--- src/rtl/bp_pkg.sv ---
// Shared branch-predictor types: history/index widths and the in-flight checkpoint record.
package bp_pkg;

    localparam int unsigned GHR_W     = 4;
    localparam int unsigned BHT_IDX_W = 4;

    // Everything needed to update the BHT and repair history when the branch resolves.
    typedef struct packed {
        logic [BHT_IDX_W-1:0] idx;
        logic [GHR_W-1:0]     ghr;
        logic                 pred;
    } ckpt_t;

endpackage

--- src/rtl/ckpt_fifo.sv ---
// In-order checkpoint queue for predicted branches; pointers wrap modulo DEPTH (power of two).
module ckpt_fifo
    import bp_pkg::*;
#(
    parameter int unsigned DEPTH = 4,
    localparam int unsigned PTR_W = $clog2(DEPTH),
    localparam int unsigned CNT_W = PTR_W + 1
) (
    input  logic             clk,
    input  logic             reset,
    input  logic             push,
    input  ckpt_t            push_data,
    input  logic             pop,
    input  logic             flush,
    output ckpt_t            head,
    output logic [CNT_W-1:0] count,
    output logic             full,
    output logic             empty
);

    ckpt_t            mem_q [DEPTH];
    logic [PTR_W-1:0] wr_ptr_q, rd_ptr_q;
    logic [CNT_W-1:0] count_q, count_d;
    logic             push_ok, pop_ok;

    assign full    = (count_q == CNT_W'(DEPTH));
    assign empty   = (count_q == '0);
    assign push_ok = push && !full;
    assign pop_ok  = pop && !empty;
    assign head    = mem_q[rd_ptr_q];
    assign count   = count_q;

    always_comb begin
        count_d = count_q;
        unique case ({push_ok, pop_ok})
            2'b10:   count_d = count_q + CNT_W'(1);
            2'b01:   count_d = count_q - CNT_W'(1);
            default: count_d = count_q;
        endcase
    end

    always_ff @(posedge clk or posedge reset) begin
        if (reset) begin
            wr_ptr_q <= '0;
            rd_ptr_q <= '0;
            count_q  <= '0;
        end else if (flush) begin
            wr_ptr_q <= '0;
            rd_ptr_q <= '0;
            count_q  <= '0;
        end else begin
            if (push_ok) wr_ptr_q <= wr_ptr_q + PTR_W'(1);
            if (pop_ok)  rd_ptr_q <= rd_ptr_q + PTR_W'(1);
            count_q <= count_d;
        end
    end

    // Payload needs no reset: only entries below count are ever observed.
    always_ff @(posedge clk) begin
        if (push_ok && !flush) mem_q[wr_ptr_q] <= push_data;
    end

endmodule

--- src/rtl/ghr_index_gen.sv ---
// Gshare index generation with speculative GHR and checkpoint-based repair on mispredict.
// Optional GHR_INDEX_STATS_EN adds saturating prediction / mispredict counters.
module ghr_index_gen
    import bp_pkg::*;
#(
    parameter int unsigned PC_W       = 8,
    parameter int unsigned CKPT_DEPTH = 4,
    localparam int unsigned CNT_W     = $clog2(CKPT_DEPTH) + 1
) (
    input  logic                 clk,
    input  logic                 reset,
    input  logic                 req_valid,
    input  logic [PC_W-1:0]      req_pc,
    output logic                 req_ready,
    input  logic                 bht_prediction,
    input  logic                 resolve_valid,
    input  logic                 resolve_taken,
    output logic [BHT_IDX_W-1:0] bht_index,
    output logic                 bht_update_en,
    output logic                 bht_outcome,
    output logic                 pred_valid,
    output logic                 pred_taken,
    output logic                 mispredict,
    output logic [GHR_W-1:0]     ghr,
    output logic [CNT_W-1:0]     inflight,
    output logic                 resolve_err
`ifdef GHR_INDEX_STATS_EN
    ,
    output logic [15:0]          stat_preds,
    output logic [15:0]          stat_mispreds
`endif
);

    logic [GHR_W-1:0]     ghr_q, ghr_d;
    logic                 mispredict_q;
    logic                 resolve_err_q;
    logic [BHT_IDX_W-1:0] lookup_idx;
    logic                 accept, do_update, mispredict_now;
    logic                 fifo_full, fifo_empty;
    ckpt_t                head, push_data;

    logic unused_pc;
    assign unused_pc = ^{req_pc[PC_W-1:6], req_pc[1:0]};

    assign lookup_idx = req_pc[5:2] ^ ghr_q;

    // Resolve owns the shared BHT index port, so requests stall while it is active.
    assign req_ready      = !fifo_full && !resolve_valid;
    assign accept         = req_valid && req_ready;
    assign do_update      = resolve_valid && !fifo_empty;
    assign mispredict_now = do_update && (resolve_taken != head.pred);

    assign bht_index     = do_update ? head.idx : lookup_idx;
    assign bht_update_en = do_update;
    assign bht_outcome   = resolve_taken;
    assign pred_valid    = accept;
    assign pred_taken    = accept && bht_prediction;

    assign push_data = '{idx: lookup_idx, ghr: ghr_q, pred: bht_prediction};

    ckpt_fifo #(
        .DEPTH (CKPT_DEPTH)
    ) u_ckpt_fifo (
        .clk       (clk),
        .reset     (reset),
        .push      (accept),
        .push_data (push_data),
        .pop       (do_update),
        .flush     (mispredict_now),
        .head      (head),
        .count     (inflight),
        .full      (fifo_full),
        .empty     (fifo_empty)
    );

    // Repair rebuilds history as it stood before the bad branch, plus its real outcome.
    always_comb begin
        ghr_d = ghr_q;
        if (mispredict_now) begin
            ghr_d = {head.ghr[GHR_W-2:0], resolve_taken};
        end else if (accept) begin
            ghr_d = {ghr_q[GHR_W-2:0], bht_prediction};
        end
    end

    always_ff @(posedge clk or posedge reset) begin
        if (reset) begin
            ghr_q         <= '0;
            mispredict_q  <= 1'b0;
            resolve_err_q <= 1'b0;
        end else begin
            ghr_q         <= ghr_d;
            mispredict_q  <= mispredict_now;
            resolve_err_q <= resolve_err_q || (resolve_valid && fifo_empty);
        end
    end

    assign ghr         = ghr_q;
    assign mispredict  = mispredict_q;
    assign resolve_err = resolve_err_q;

`ifdef GHR_INDEX_STATS_EN
    logic [15:0] stat_preds_q, stat_mispreds_q;

    always_ff @(posedge clk or posedge reset) begin
        if (reset) begin
            stat_preds_q    <= '0;
            stat_mispreds_q <= '0;
        end else begin
            if (accept && stat_preds_q != 16'hFFFF) begin
                stat_preds_q <= stat_preds_q + 16'd1;
            end
            if (mispredict_now && stat_mispreds_q != 16'hFFFF) begin
                stat_mispreds_q <= stat_mispreds_q + 16'd1;
            end
        end
    end

    assign stat_preds    = stat_preds_q;
    assign stat_mispreds = stat_mispreds_q;
`endif

endmodule

--- config.mk ---
export PLATFORM = asap7
export DESIGN_NAME = ghr_index_gen
export DESIGN_NICKNAME = d
export VERILOG_FILES = /design/src/rtl/bp_pkg.sv /design/src/rtl/ckpt_fifo.sv /design/src/rtl/ghr_index_gen.sv
export SDC_FILE = /design/constraint.sdc
export NUM_CORES = 1
export LEC_CHECK = 0
export BUFFER_PORTS_ARGS = -buffer_cell BUFx4_ASAP7_75t_R
export CORE_MARGIN = 1
export CORE_UTILIZATION = 58
export CORNER = TC
export CTS_CLUSTER_SIZE = 40
export DETAILED_ROUTE_END_ITERATION = 8
export PLACE_DENSITY = 0.8
export RECOVER_POWER = 50
export SLEW_MARGIN = 20
export SYNTH_ARGS = -nofsm -noshare
export SYNTH_HDL_FRONTEND = slang
export SYNTH_SLANG_ARGS = --single-unit
--- constraint.sdc ---
# times in ps, capacitances in fF
create_clock -name clk -period 340 [get_ports clk]
set_input_delay 68 -clock clk [delete_from_list [all_inputs] [get_ports clk]]
set_output_delay 68 -clock clk [all_outputs]
set_load 10 [all_outputs]
* After elaboration in Yosys (flattened, before gate mapping)
Memories as Yosys holds them, arrays and structs flattened. Index checks and enable logic that the tools add are counted.
Word-level totals: flip-flop bits (word level) 13, input port bits 14, memories kept 1, memory bits (writable) 36, output and inout port bits 18, logic and storage cells 46
Operators by class: mux-type cells 11, reductions and logical operators 19, bitwise gates (word level) 1, equal/unequal tests 4, add/subtract/negate cells 4
Memory list:
- u_ckpt_fifo.mem_q | words 4, bits a word 9, rd ports 1, clocked after Yosys merged registers in 0, wr ports 1, line ckpt_fifo.sv:21 | ckpt_t mem_q [DEPTH];
Operators with widths (number):
- 4-bit two-way mux | 3
- 1-bit logical AND | 9
- 2-bit two-way mux | 4
- 3-bit case mux with 2 select lines | 1
- 2-bit nonzero test | 3
- 2-bit by 1-bit adder with 2-bit output (second input constant) | 2
- 1-bit logical NOT | 4
- 4-bit XOR | 1
- 3-bit by 1-bit adder with 3-bit output (second input constant) | 1
- 3-bit equality test (second input constant) | 1
- 3-bit logical NOT | 1
- 3-bit two-way mux | 1
- 3-bit nonzero test | 1
- 3-bit by 1-bit subtractor with 3-bit output (second input constant) | 1
- 2-bit by 1-bit equality test with 1-bit output (second input constant) | 1
- 2-bit equality test (second input constant) | 1
- 1-bit two-way mux | 2
- 1-bit logical OR | 1
- 1-bit inequality test | 1

* Depth between registers and ports, before layout
Gate-level depths: netlist of run 1.
word-level depth 8, gate-level depth with buffers 8, depth with buffers taken out 6

* Hierarchy
From an unflattened synthesis of run 1, not the netlist that was laid out.
Second synthesis, totals: cells, all modules 311, area, all modules 38.972 µm²
By module, submodules not included:
- ckpt_fifo | times used 1, cells an instance 259, seq. area each 13.151 µm², area each 31.945 µm²
- ghr_index_gen | times used 1, cells an instance 52, seq. area each 2.274 µm², area each 7.028 µm²

* Least setup slack after synthesis of run 1
OpenSTA, ideal clock, no wires.
path kind register to output, from register u_ckpt_fifo.count_q[2] (netlist: u_ckpt_fifo.count[2]), to output bht_index[0], buffers on the path 1, path slack -11.6 ps, required time 272.0 ps, data arrival time 283.6 ps, stages on the path, launching flop included 7, cell sequence DFFASRHQNx1 > BUFx6f > NAND3x1 > NAND2x1 > INVx1 > OA21x2 > AO21x1
Between the ends: longest elaborated chain between the ends 4
RTL lines:
- start: declaration | line ckpt_fifo.sv:23 | logic [CNT_W-1:0] count_q, count_d;
- start signal: assignment | line ckpt_fifo.sv:54 | count_q <= count_d;
- 3-bit logical NOT | line ckpt_fifo.sv:27 | assign empty = (count_q == '0);
- 1-bit logical NOT | line ghr_index_gen.sv:50 | assign do_update = resolve_valid && !fifo_empty;
- 1-bit logical AND | line ghr_index_gen.sv:50
- net bht_update_en | line ghr_index_gen.sv:19 | output logic bht_update_en,
- 4-bit two-way mux | line ghr_index_gen.sv:53 | assign bht_index = do_update ? head.idx : lookup_idx;
- end: declaration | line ghr_index_gen.sv:18 | output logic [BHT_IDX_W-1:0] bht_index,
The timed path passes the listed nets, and every way through them passes these cells.

* Final worst setup path of run 1
from register u_ckpt_fifo.rd_ptr_q[0], to output bht_index[1]
Between the ends: longest elaborated chain between the ends 2
RTL lines:
- start: declaration | line ckpt_fifo.sv:22 | logic [PTR_W-1:0] wr_ptr_q, rd_ptr_q;
- start signal: assignment | line ckpt_fifo.sv:53 | if (pop_ok) rd_ptr_q <= rd_ptr_q + PTR_W'(1);
- memory read 4 x 9 bit
- 4-bit two-way mux | line ghr_index_gen.sv:53
No other way between the ends.

==> impl_metrics.env, run 1 <==
export IMPL_multiInputGateArea_um2=17.0
export IMPL_setup_slack_ps=-6.87
export IMPL_utilization_pct=69.8
export IMPL_ys_seq_area_share_pct=40.9
export IMPL_ir_drop_mv=4.98
export IMPL_avgSynthCellArea_um2=0.129
export IMPL_maxSlewViolCount=0
export IMPL_yosysTopAreaCell="DFFHQNx1"
export IMPL_startpoint_type="register"
export IMPL_grt_pass1_vias=2219
export IMPL_cts_buffer_depth=2
export IMPL_syn2layout_area_growth_pct=16.9
export IMPL_drt_antenna_violating_nets=0
export IMPL_yosys_top_cells_count="43 x NAND2x1, 32 x DFFHQNx1, 32 x INVx1"
export IMPL_synth_cell_type_count=32
export IMPL_clock_sinks=45
export IMPL_post_drt_wl_per_cell_um=1.73
export IMPL_syn_inst=270
export IMPL_r2r_cells=7
export IMPL_skew_ps=5.07
export IMPL_ios=32
export IMPL_arrival_ps=279
export IMPL_critPathKind="reg -> out"
export IMPL_relSlewSlack_pct=64.1
export IMPL_dpl_cell_count=356
export IMPL_wl_um=645
export IMPL_die_area_um2=95.0
export IMPL_setup_viol=5
export IMPL_drt_iter0_drc=49
export IMPL_finalCritPeriodShare_pct=102
export IMPL_min_period_ps=347
export IMPL_post_dp_hpwl_um=444
export IMPL_rows=28
export IMPL_num_antenna_cells=0
export IMPL_vias_per_cell=6.71
export IMPL_grt_pass1_wl_mm=1.03
export IMPL_gp_congestion=0.580
export IMPL_design_power_total_mw=1.05
export IMPL_async_flop_share_pct=28.9
export IMPL_synth_top_area_share_pct=26.8
export IMPL_num_vias=2504
export IMPL_gr_total_overflow=0
export IMPL_cts_buffers=5
export IMPL_initial_core_util_pct=59.7
export IMPL_synth_most_common_cell="NAND2x1"
export IMPL_core_um2=58.4
export IMPL_ys_flop_type="DFFHQNx1"
export IMPL_firstDrtPassIters=3
export IMPL_die_w_um=9.75
export IMPL_rsz0062_at_grt="yes"
export IMPL_fin_cells=373
export IMPL_cts_tree="built"
export IMPL_synth_warnings=1
export IMPL_violations="setup timing"
export IMPL_clk_pin_slew_ps=40
export IMPL_fmax_mhz=2880
export IMPL_leakagePower_nw=32.6
export IMPL_port_buffers=27
export IMPL_netlist_area_um2=34.8
export IMPL_grt_max_degree=19
export IMPL_hold_viol=0
export IMPL_ys_seq_elements=45
export IMPL_drc=0
export IMPL_critPathMaxFanout=18
export IMPL_drive_gt1_share_pct=36.3
export IMPL_hold_path_class="in -> async"
export IMPL_synth_area_leaders="DFFHQNx1 27%, DFFASRHQNx1 14%, NAND2x1 11%"
export IMPL_crit_required_ps=272
export IMPL_fin_nets=330
export IMPL_cts_hold_buf=0
export IMPL_max_cap_violations=0
export IMPL_power_per_cell_area_nw_per_um2=25700
export IMPL_seq_area_um2=14.3
export IMPL_fillers=291
export IMPL_grt_total_usage_pct=8.45
export IMPL_root_buffer="BUFx2"
export IMPL_htreeDepth=2
export IMPL_fp_dieH_um=9.75
export IMPL_dpl_worst_slack_ps=31.7
export IMPL_tightest_slew_ps=115
export IMPL_endpoint_kind="primary output"
export IMPL_status="finished, violations left"
export IMPL_clock_latency_ps=55
==> stage by stage <==
| stage | instance area [um^2] | setup TNS (ps) | hold WS (ps) |
|---|---|---|---|
| 3_5_place_dp | 38.8 | 0 | 65.1 |
| 2_1_floorplan | 35.4 | 0 | 63.3 |
| 6_report | 40.7 | -27.4 | 39.1 |
| 4_1_cts | 40.8 | -17.8 | 37.5 |
| 5_1_grt | 40.7 | -71.3 | 36.3 |
| 3_3_place_gp | 38.8 | 0 | 64.7 |
==> state kept, by name, indices dropped and copies added (netlist names) <==
register	count
u_ckpt_fifo.rd_ptr_q	2
u_ckpt_fifo.wr_ptr_q	2
resolve_err	1
u_ckpt_fifo.count	3
mispredict	1
u_ckpt_fifo.mem_q	32
ghr	4
==> logic make-up (layout without fill, tap and decap cells) <==
kind of cell	after synthesis	after routing	share of synthesized area, %
simple gates	83	83	22.1
buf+inv	54	89	10.3
compound gates	81	81	23.8
xor+xnor	6	6	2.76
flops	45	45	40.9
other cells	1	13	0.126
==> worst max-delay path, cell delays in order, from the launching register on <==
cell and delay [ps]:
DFFASRHQNx1 70, BUFx10 32, NAND2x1 10, OA211x2 35, OA21x2 24, AO21x1 24, BUFx6f 24
==> repair_timing <==
action / 4_1_cts / 5_1_grt
endpoints found under the setup margin: 7 / 5
hold endpoints to repair: 0 / 0
pin swaps: 1 / 1
setup buffers: 7 / 1
gates resized for setup: 11 / 2
gates cloned: 1 / 0
==> final timing paths <==
kind | slack [ps] | endpoint | start
worst max-delay path | -7 | bht_index[1] | u_ckpt_fifo.rd_ptr_q[0]
worst min-delay path | 39 | ghr[2] | reset
worst max register to register | 9 | ghr[0] | u_ckpt_fifo.rd_ptr_q[0]
worst min register to register | 64 | u_ckpt_fifo.mem_q[1][5] | u_ckpt_fifo.mem_q[1][5]
max in group asynchronous | 273 | resolve_err | reset
min in group clk | 40 | u_ckpt_fifo.mem_q[0][0] | bht_prediction
==> metal layers <==
metal / global-route usage, % / up-vias / wire [um]
M1: - / 982 / -
M2: 19.5 / 1352 / 225
M3: 17.0 / 144 / 330
M4: 2.32 / 26 / 71
M5: 2.15 / 0 / 17
M6: 0 / 0 / 0
M7: 0 / - / 0
==> final cells by class <==
cell class,instances,area share [%]
Multi-Input combinational cell,170,41.8
Timing Repair Buffer,45,11.2
Tap cell,56,4.01
Inverter,36,4.15
Tie cell,13,1.40
Sequential cell,45,35.0
Clock buffer,8,2.40
==> cells in the final DEF, fill, tap and decap left out <==
cell type / instances
NAND2x1: 43
OA21x2: 29
OAI21x1: 3
BUFx4: 18
OR4x2: 1
BUFx2: 15
BUFx6f: 7
DFFHQNx1: 32
OR4x1: 1
AND4x1: 14
OA211x2: 14
BUFx24: 1
BUFx3: 11
NOR2x1: 4
INVx1: 32
DFFASRHQNx1: 13
AO21x2: 3
XNOR2x2: 6
AO211x2: 1
INVx3: 2
INVx4: 1
AND2x4: 3
AND3x1: 6
AO22x1: 1
OR2x2: 1
OR3x1: 9
BUFx10: 1
INVx2: 1
AO32x1: 2
NAND3x1: 1
AO21x1: 28
TIEHIx1: 13
==> power breakdown <==
part           internal (mW)  switching (mW)
logic                  0.285           0.321
registers              0.283          0.0560
clock network         0.0521          0.0500
Note: power is estimated with default switching activity, not from simulation.
==> inputs of run 2 (changes only) <==
- CORE_MARGIN: 1 -> unset
- PLACE_DENSITY: 0.8 -> 0.9
==> impl_metrics.env, run 2 (same netlist as run 1, synthesis figures left out) <==
export IMPL_seq_power_share_pct=33.0
export IMPL_htreeDepth=2
export IMPL_crit_path_start="u_ckpt_fifo.rd_ptr_q[0]"
export IMPL_root_buffer="BUFx2"
export IMPL_violations="setup timing"
export IMPL_drt_antenna_violating_nets=0
export IMPL_wl_m3_um=333
export IMPL_r2r_end="ghr[0]"
export IMPL_regMostFlops="u_ckpt_fifo.mem_q"
export IMPL_arrival_ps=277
export IMPL_cts_buffer_depth=2
export IMPL_status="finished, violations left"
export IMPL_leakagePower_nw=32.5
export IMPL_clockPowerShare_pct=6.5
export IMPL_dpl_cell_count=356
export IMPL_rows=28
export IMPL_swShare_pct=42.0
export IMPL_hold_path_class="in -> reg"
export IMPL_endpoint="bht_index[3]"
export IMPL_gp_congestion=0.573
export IMPL_power_per_cell_area_nw_per_um2=25300
export IMPL_grt_total_usage_pct=8.92
export IMPL_num_vias=2557
export IMPL_cts_tree="built"
export IMPL_post_dp_hpwl_um=457
export IMPL_final_cell_mix="43 x NAND2x1, 32 x INVx1, 32 x DFFHQNx1, 29 x OA21x2, 28 x AO21x1"
export IMPL_grt_max_degree=19
export IMPL_fp_dieH_um=9.75
export IMPL_fillers=285
export IMPL_critPathKind="reg -> out"
export IMPL_syn2layout_area_growth_pct=17.1
export IMPL_p_sw_uw=434
export IMPL_vias_per_cell=6.75
export IMPL_die_w_um=9.75
export IMPL_wl_m2_um=237
export IMPL_p_int_uw=599
export IMPL_dr_wl_m4_um=65
export IMPL_seq_area_um2=14.3
export IMPL_grt_pass1_vias=2384
export IMPL_maxSlewViolCount=0
export IMPL_finalCritPeriodShare_pct=102
export IMPL_endpoint_kind="primary output"
export IMPL_cts_buffers=5
export IMPL_die_area_um2=95.0
export IMPL_slowest_stage="DFFASRHQNx1"
export IMPL_multiInputGateArea_um2=17.0
export IMPL_fin_cells=379
export IMPL_crit_required_ps=272
export IMPL_clock_sinks=45
export IMPL_max_cap_violations=0
export IMPL_grt_pass1_wl_mm=1.11
export IMPL_rsz0062_at_grt="yes"
export IMPL_min_period_ps=345
export IMPL_firstDrtPassIters=4
export IMPL_largest_register_ffs=32
export IMPL_critPathMaxFanout=17
export IMPL_drc=0
export IMPL_gr_total_overflow=0
export IMPL_setup_total_negative_slack_ps=-21.3
export IMPL_ir_drop_mv=4.61
export IMPL_r2r_setup_slack_ps=11
export IMPL_r2r_cells=9
export IMPL_skew_ps=5.40
export IMPL_clock_latency_ps=55
export IMPL_drt_iter0_drc=28
export IMPL_regToRegStartpoint="u_ckpt_fifo.rd_ptr_q[0]"
export IMPL_startpoint_type="register"
export IMPL_clk_pin_slew_ps=41
export IMPL_final_common_cell="NAND2x1"
export IMPL_setup_slack_ps=-5.45
export IMPL_num_antenna_cells=0
export IMPL_relSlewSlack_pct=65.1
export IMPL_initial_core_util_pct=59.7
export IMPL_combPwrFrac_pct=60.4
export IMPL_critical_path_max_stage_delay_ps=69
export IMPL_post_drt_wl_per_cell_um=1.74
export IMPL_fmax_mhz=2890
export IMPL_ios=32
export IMPL_tightest_slew_ps=112
export IMPL_port_buffers=27
export IMPL_fin_nets=337
export IMPL_setup_viol=5
export IMPL_crit_chain="BUFx10 -> NAND2x1 -> OA211x2 -> OA21x2 -> AO21x1 -> BUFx6f"
export IMPL_core_um2=58.4
export IMPL_wl_um=660
export IMPL_cts_hold_buf=0
export IMPL_hold_viol=0
export IMPL_drive_gt1_share_pct=37.5
[run 2: worst min path at each step]
stage                         endpoint  cells past startpoint                     from
3_3_place_gp   u_ckpt_fifo.mem_q[1][5]                      2  u_ckpt_fifo.mem_q[1][5]
2_1_floorplan  u_ckpt_fifo.mem_q[1][5]                      2  u_ckpt_fifo.mem_q[1][5]
4_1_cts        u_ckpt_fifo.mem_q[0][0]                      2           bht_prediction
5_1_grt        u_ckpt_fifo.mem_q[0][0]                      2           bht_prediction
6_report       u_ckpt_fifo.mem_q[0][0]                      2           bht_prediction
3_5_place_dp   u_ckpt_fifo.mem_q[3][5]                      2  u_ckpt_fifo.mem_q[3][5]
[run 2: metal layers]
layer  track usage [%]  part of all wire (%)
M3                18.0                    50
M5                3.30                   3.5
M6                   0                     0
M4                1.69                   9.8
M2                20.2                    36
M7                   0                     0
[run 2: power groups by stage]
| stage | combinational [mW] | sequential [mW] | clock [mW] |
|---|---|---|---|
| CTS | 0.622 | 0.341 | 0.0681 |
| detailed placement | 0.561 | 0.358 | 0 |
| global placement | 0.556 | 0.357 | 0 |
| finish | 0.624 | 0.341 | 0.0675 |
| global route | 0.647 | 0.345 | 0.0721 |
| floorplan | 0.497 | 0.340 | 0 |
[run 2: critical path, delay by kind of cell (launching register included)]
kind,cells,cell delay [ps]
flip-flops,1,69
buffers and inverters,2,56
AO/OA/AOI/OAI,3,84
AND/OR/NAND/NOR,1,10
[run 2: timing repair]
action	4_1_cts	5_1_grt
endpoints found under the hold margin	0	0
cloned	1	0
setup buffers	13	2
setup endpoints to repair	6	5
resized for setup	10	1
pin swaps	1	0
[run 2: stage by stage]
step,total power [mW],hold WS [ps],utilization [%],area (um^2),setup WS (ps)
finish,1.03,38.1,69.9,40.8,-5.45
floorplan,0.837,63.3,-,35.4,19.0
global placement,0.912,64.7,66.4,38.7,31.7
detailed placement,0.919,65.4,66.4,38.7,30.1
CTS,1.03,36.9,69.9,40.8,-5.78
global route,1.06,34.7,69.9,40.8,-15.1
[run 2: final cells by class]
cell class / count / area share [%]
Tap cell: 56 / 4.00
Timing Repair Buffer: 52 / 12.7
Sequential cell: 45 / 35.0
Clock inverter: 2 / 0.357
Clock buffer: 5 / 0.893
Inverter: 36 / 4.18
Multi-Input combinational cell: 170 / 41.6
Tie cell: 13 / 1.39
==> inputs of run 3 (changes only) <==
- REMOVE_ABC_BUFFERS: unset -> 1
- SKIP_LAST_GASP: unset -> 1
==> impl_metrics.env, run 3 (same netlist as run 1, synthesis figures left out) <==
export IMPL_critical_path_max_stage_delay_ps=70
export IMPL_crit_chain="BUFx10 -> NAND2x1 -> OA211x2 -> OA21x2 -> AO21x1 -> BUFx4"
export IMPL_power_per_cell_area_nw_per_um2=25000
export IMPL_rows=28
export IMPL_drt_iter0_drc=50
export IMPL_r2r_setup_slack_ps=7
export IMPL_regMostFlops="u_ckpt_fifo.mem_q"
export IMPL_largest_register_ffs=32
export IMPL_leakagePower_nw=32.1
export IMPL_grt_total_usage_pct=8.69
export IMPL_core_um2=58.4
export IMPL_syn2layout_area_growth_pct=16.5
export IMPL_clock_latency_ps=56
export IMPL_violations="setup timing"
export IMPL_critPathKind="reg -> out"
export IMPL_grt_pass1_vias=2320
export IMPL_post_drt_wl_per_cell_um=1.72
export IMPL_final_common_cell="NAND2x1"
export IMPL_multiInputGateArea_um2=17.0
export IMPL_finalCritPeriodShare_pct=106
export IMPL_seq_area_um2=14.3
export IMPL_max_cap_violations=0
export IMPL_utilization_pct=69.5
export IMPL_arrival_ps=292
export IMPL_maxSlewViolCount=0
export IMPL_grt_max_degree=19
export IMPL_setup_slack_ps=-19.8
export IMPL_slowest_stage="DFFASRHQNx1"
export IMPL_setup_viol=6
export IMPL_hold_viol=0
export IMPL_crit_required_ps=272
export IMPL_endpoint_kind="primary output"
export IMPL_fp_dieH_um=9.75
export IMPL_min_period_ps=360
export IMPL_critPathMaxFanout=18
export IMPL_num_antenna_cells=0
export IMPL_status="finished, violations left"
export IMPL_htreeDepth=2
export IMPL_grt_pass1_wl_mm=1.07
export IMPL_tightest_slew_ps=108
export IMPL_startpoint_type="register"
export IMPL_regToRegStartpoint="u_ckpt_fifo.count[2]"
export IMPL_relSlewSlack_pct=66.4
export IMPL_fmax_mhz=2780
export IMPL_drt_antenna_violating_nets=0
export IMPL_cts_buffers=5
export IMPL_design_power_total_mw=1.01
export IMPL_hold_path_class="in -> async"
export IMPL_ir_drop_mv=4.59
export IMPL_cts_hold_buf=0
export IMPL_final_cell_mix="43 x NAND2x1, 33 x INVx1, 32 x DFFHQNx1, 29 x OA21x2, 28 x AO21x1"
export IMPL_cts_tree="built"
export IMPL_fin_nets=338
export IMPL_clock_sinks=45
export IMPL_port_buffers=27
export IMPL_root_buffer="BUFx2"
export IMPL_final_area_um2=40.6
export IMPL_setup_total_negative_slack_ps=-93.6
export IMPL_cts_buffer_depth=2
export IMPL_r2r_cells=9
export IMPL_dpl_worst_slack_ps=22.5
export IMPL_gr_total_overflow=0
export IMPL_skew_ps=5.29
export IMPL_initial_core_util_pct=59.7
export IMPL_drive_gt1_share_pct=37.3
export IMPL_gp_congestion=0.583
export IMPL_clk_pin_slew_ps=40
export IMPL_drc=0
export IMPL_die_w_um=9.75
export IMPL_place_area_um2=38.9
export IMPL_fillers=319
export IMPL_rsz0062_at_grt="yes"
export IMPL_post_dp_hpwl_um=446
export IMPL_r2r_end="u_ckpt_fifo.mem_q[0][2]"
export IMPL_firstDrtPassIters=4
export IMPL_die_area_um2=95.0
export IMPL_wl_um=653
export IMPL_ios=32
export IMPL_vias_per_cell=6.80
export IMPL_num_vias=2583
run 3: critical path: cells and delay by family, from the launching register on:
family                 cells  cell delay (ps)
AOI/OAI and AO/OA          3               81
DFF                        1               70
and+or+nand+nor            1               11
buffers and inverters      2               67
run 3: worst max-delay path by stage:
stage                         to               startpoint  cells past startpoint  slack, ps
floorplan           bht_index[0]     u_ckpt_fifo.count[2]                      5        -29
global placement    bht_index[1]     u_ckpt_fifo.count[2]                      6         24
detailed placement  bht_index[1]     u_ckpt_fifo.count[2]                      6         23
CTS                 bht_index[1]  u_ckpt_fifo.rd_ptr_q[0]                      6        -16
global route        bht_index[1]  u_ckpt_fifo.rd_ptr_q[0]                      6        -26
finish              bht_index[1]  u_ckpt_fifo.rd_ptr_q[0]                      6        -20
run 3: report_power, final:
part           switching [mW]  total (mW)  internal, mW  leakage [nW]
Sequential             0.0591       0.342         0.283          9.53
Clock                  0.0503      0.0679        0.0176         0.495
Combinational           0.319       0.604         0.284          22.1
Total                   0.429        1.01         0.585          32.1
run 3: through the flow:
step / hold slack, ps / cells
after floorplan: 63.3 / 264
after global placement: 64.7 / 357
after detailed placement: 64.9 / 357
after CTS: 35.7 / 377
after global routing: 34.2 / 380
final: 35.8 / 380
run 3: final cells by class:
class | instances | area share (%)
flip-flops and latches | 45 | 35.1
clock buffers | 5 | 0.898
inverters | 36 | 4.09
clock inverters | 2 | 0.359
tie cells | 13 | 1.40
multi-input cells | 170 | 41.9
repair buffers | 53 | 12.2
well taps | 56 | 4.02
run 3: routing by layer:
layer,up-vias,track usage (%),wire length [um]
M4,25,2.49,73
M1,997,-,-
M3,165,17.5,319
M7,-,0,0
M2,1396,19.6,242
M5,0,2.55,17
M6,0,0,0
run 3: repair_timing:
action / 4_1_cts / 5_1_grt
resized for setup: 4 / 2
cloned: 1 / 0
setup endpoints to repair: 7 / 5
pin swaps: 1 / 1
setup buffers: 12 / 3
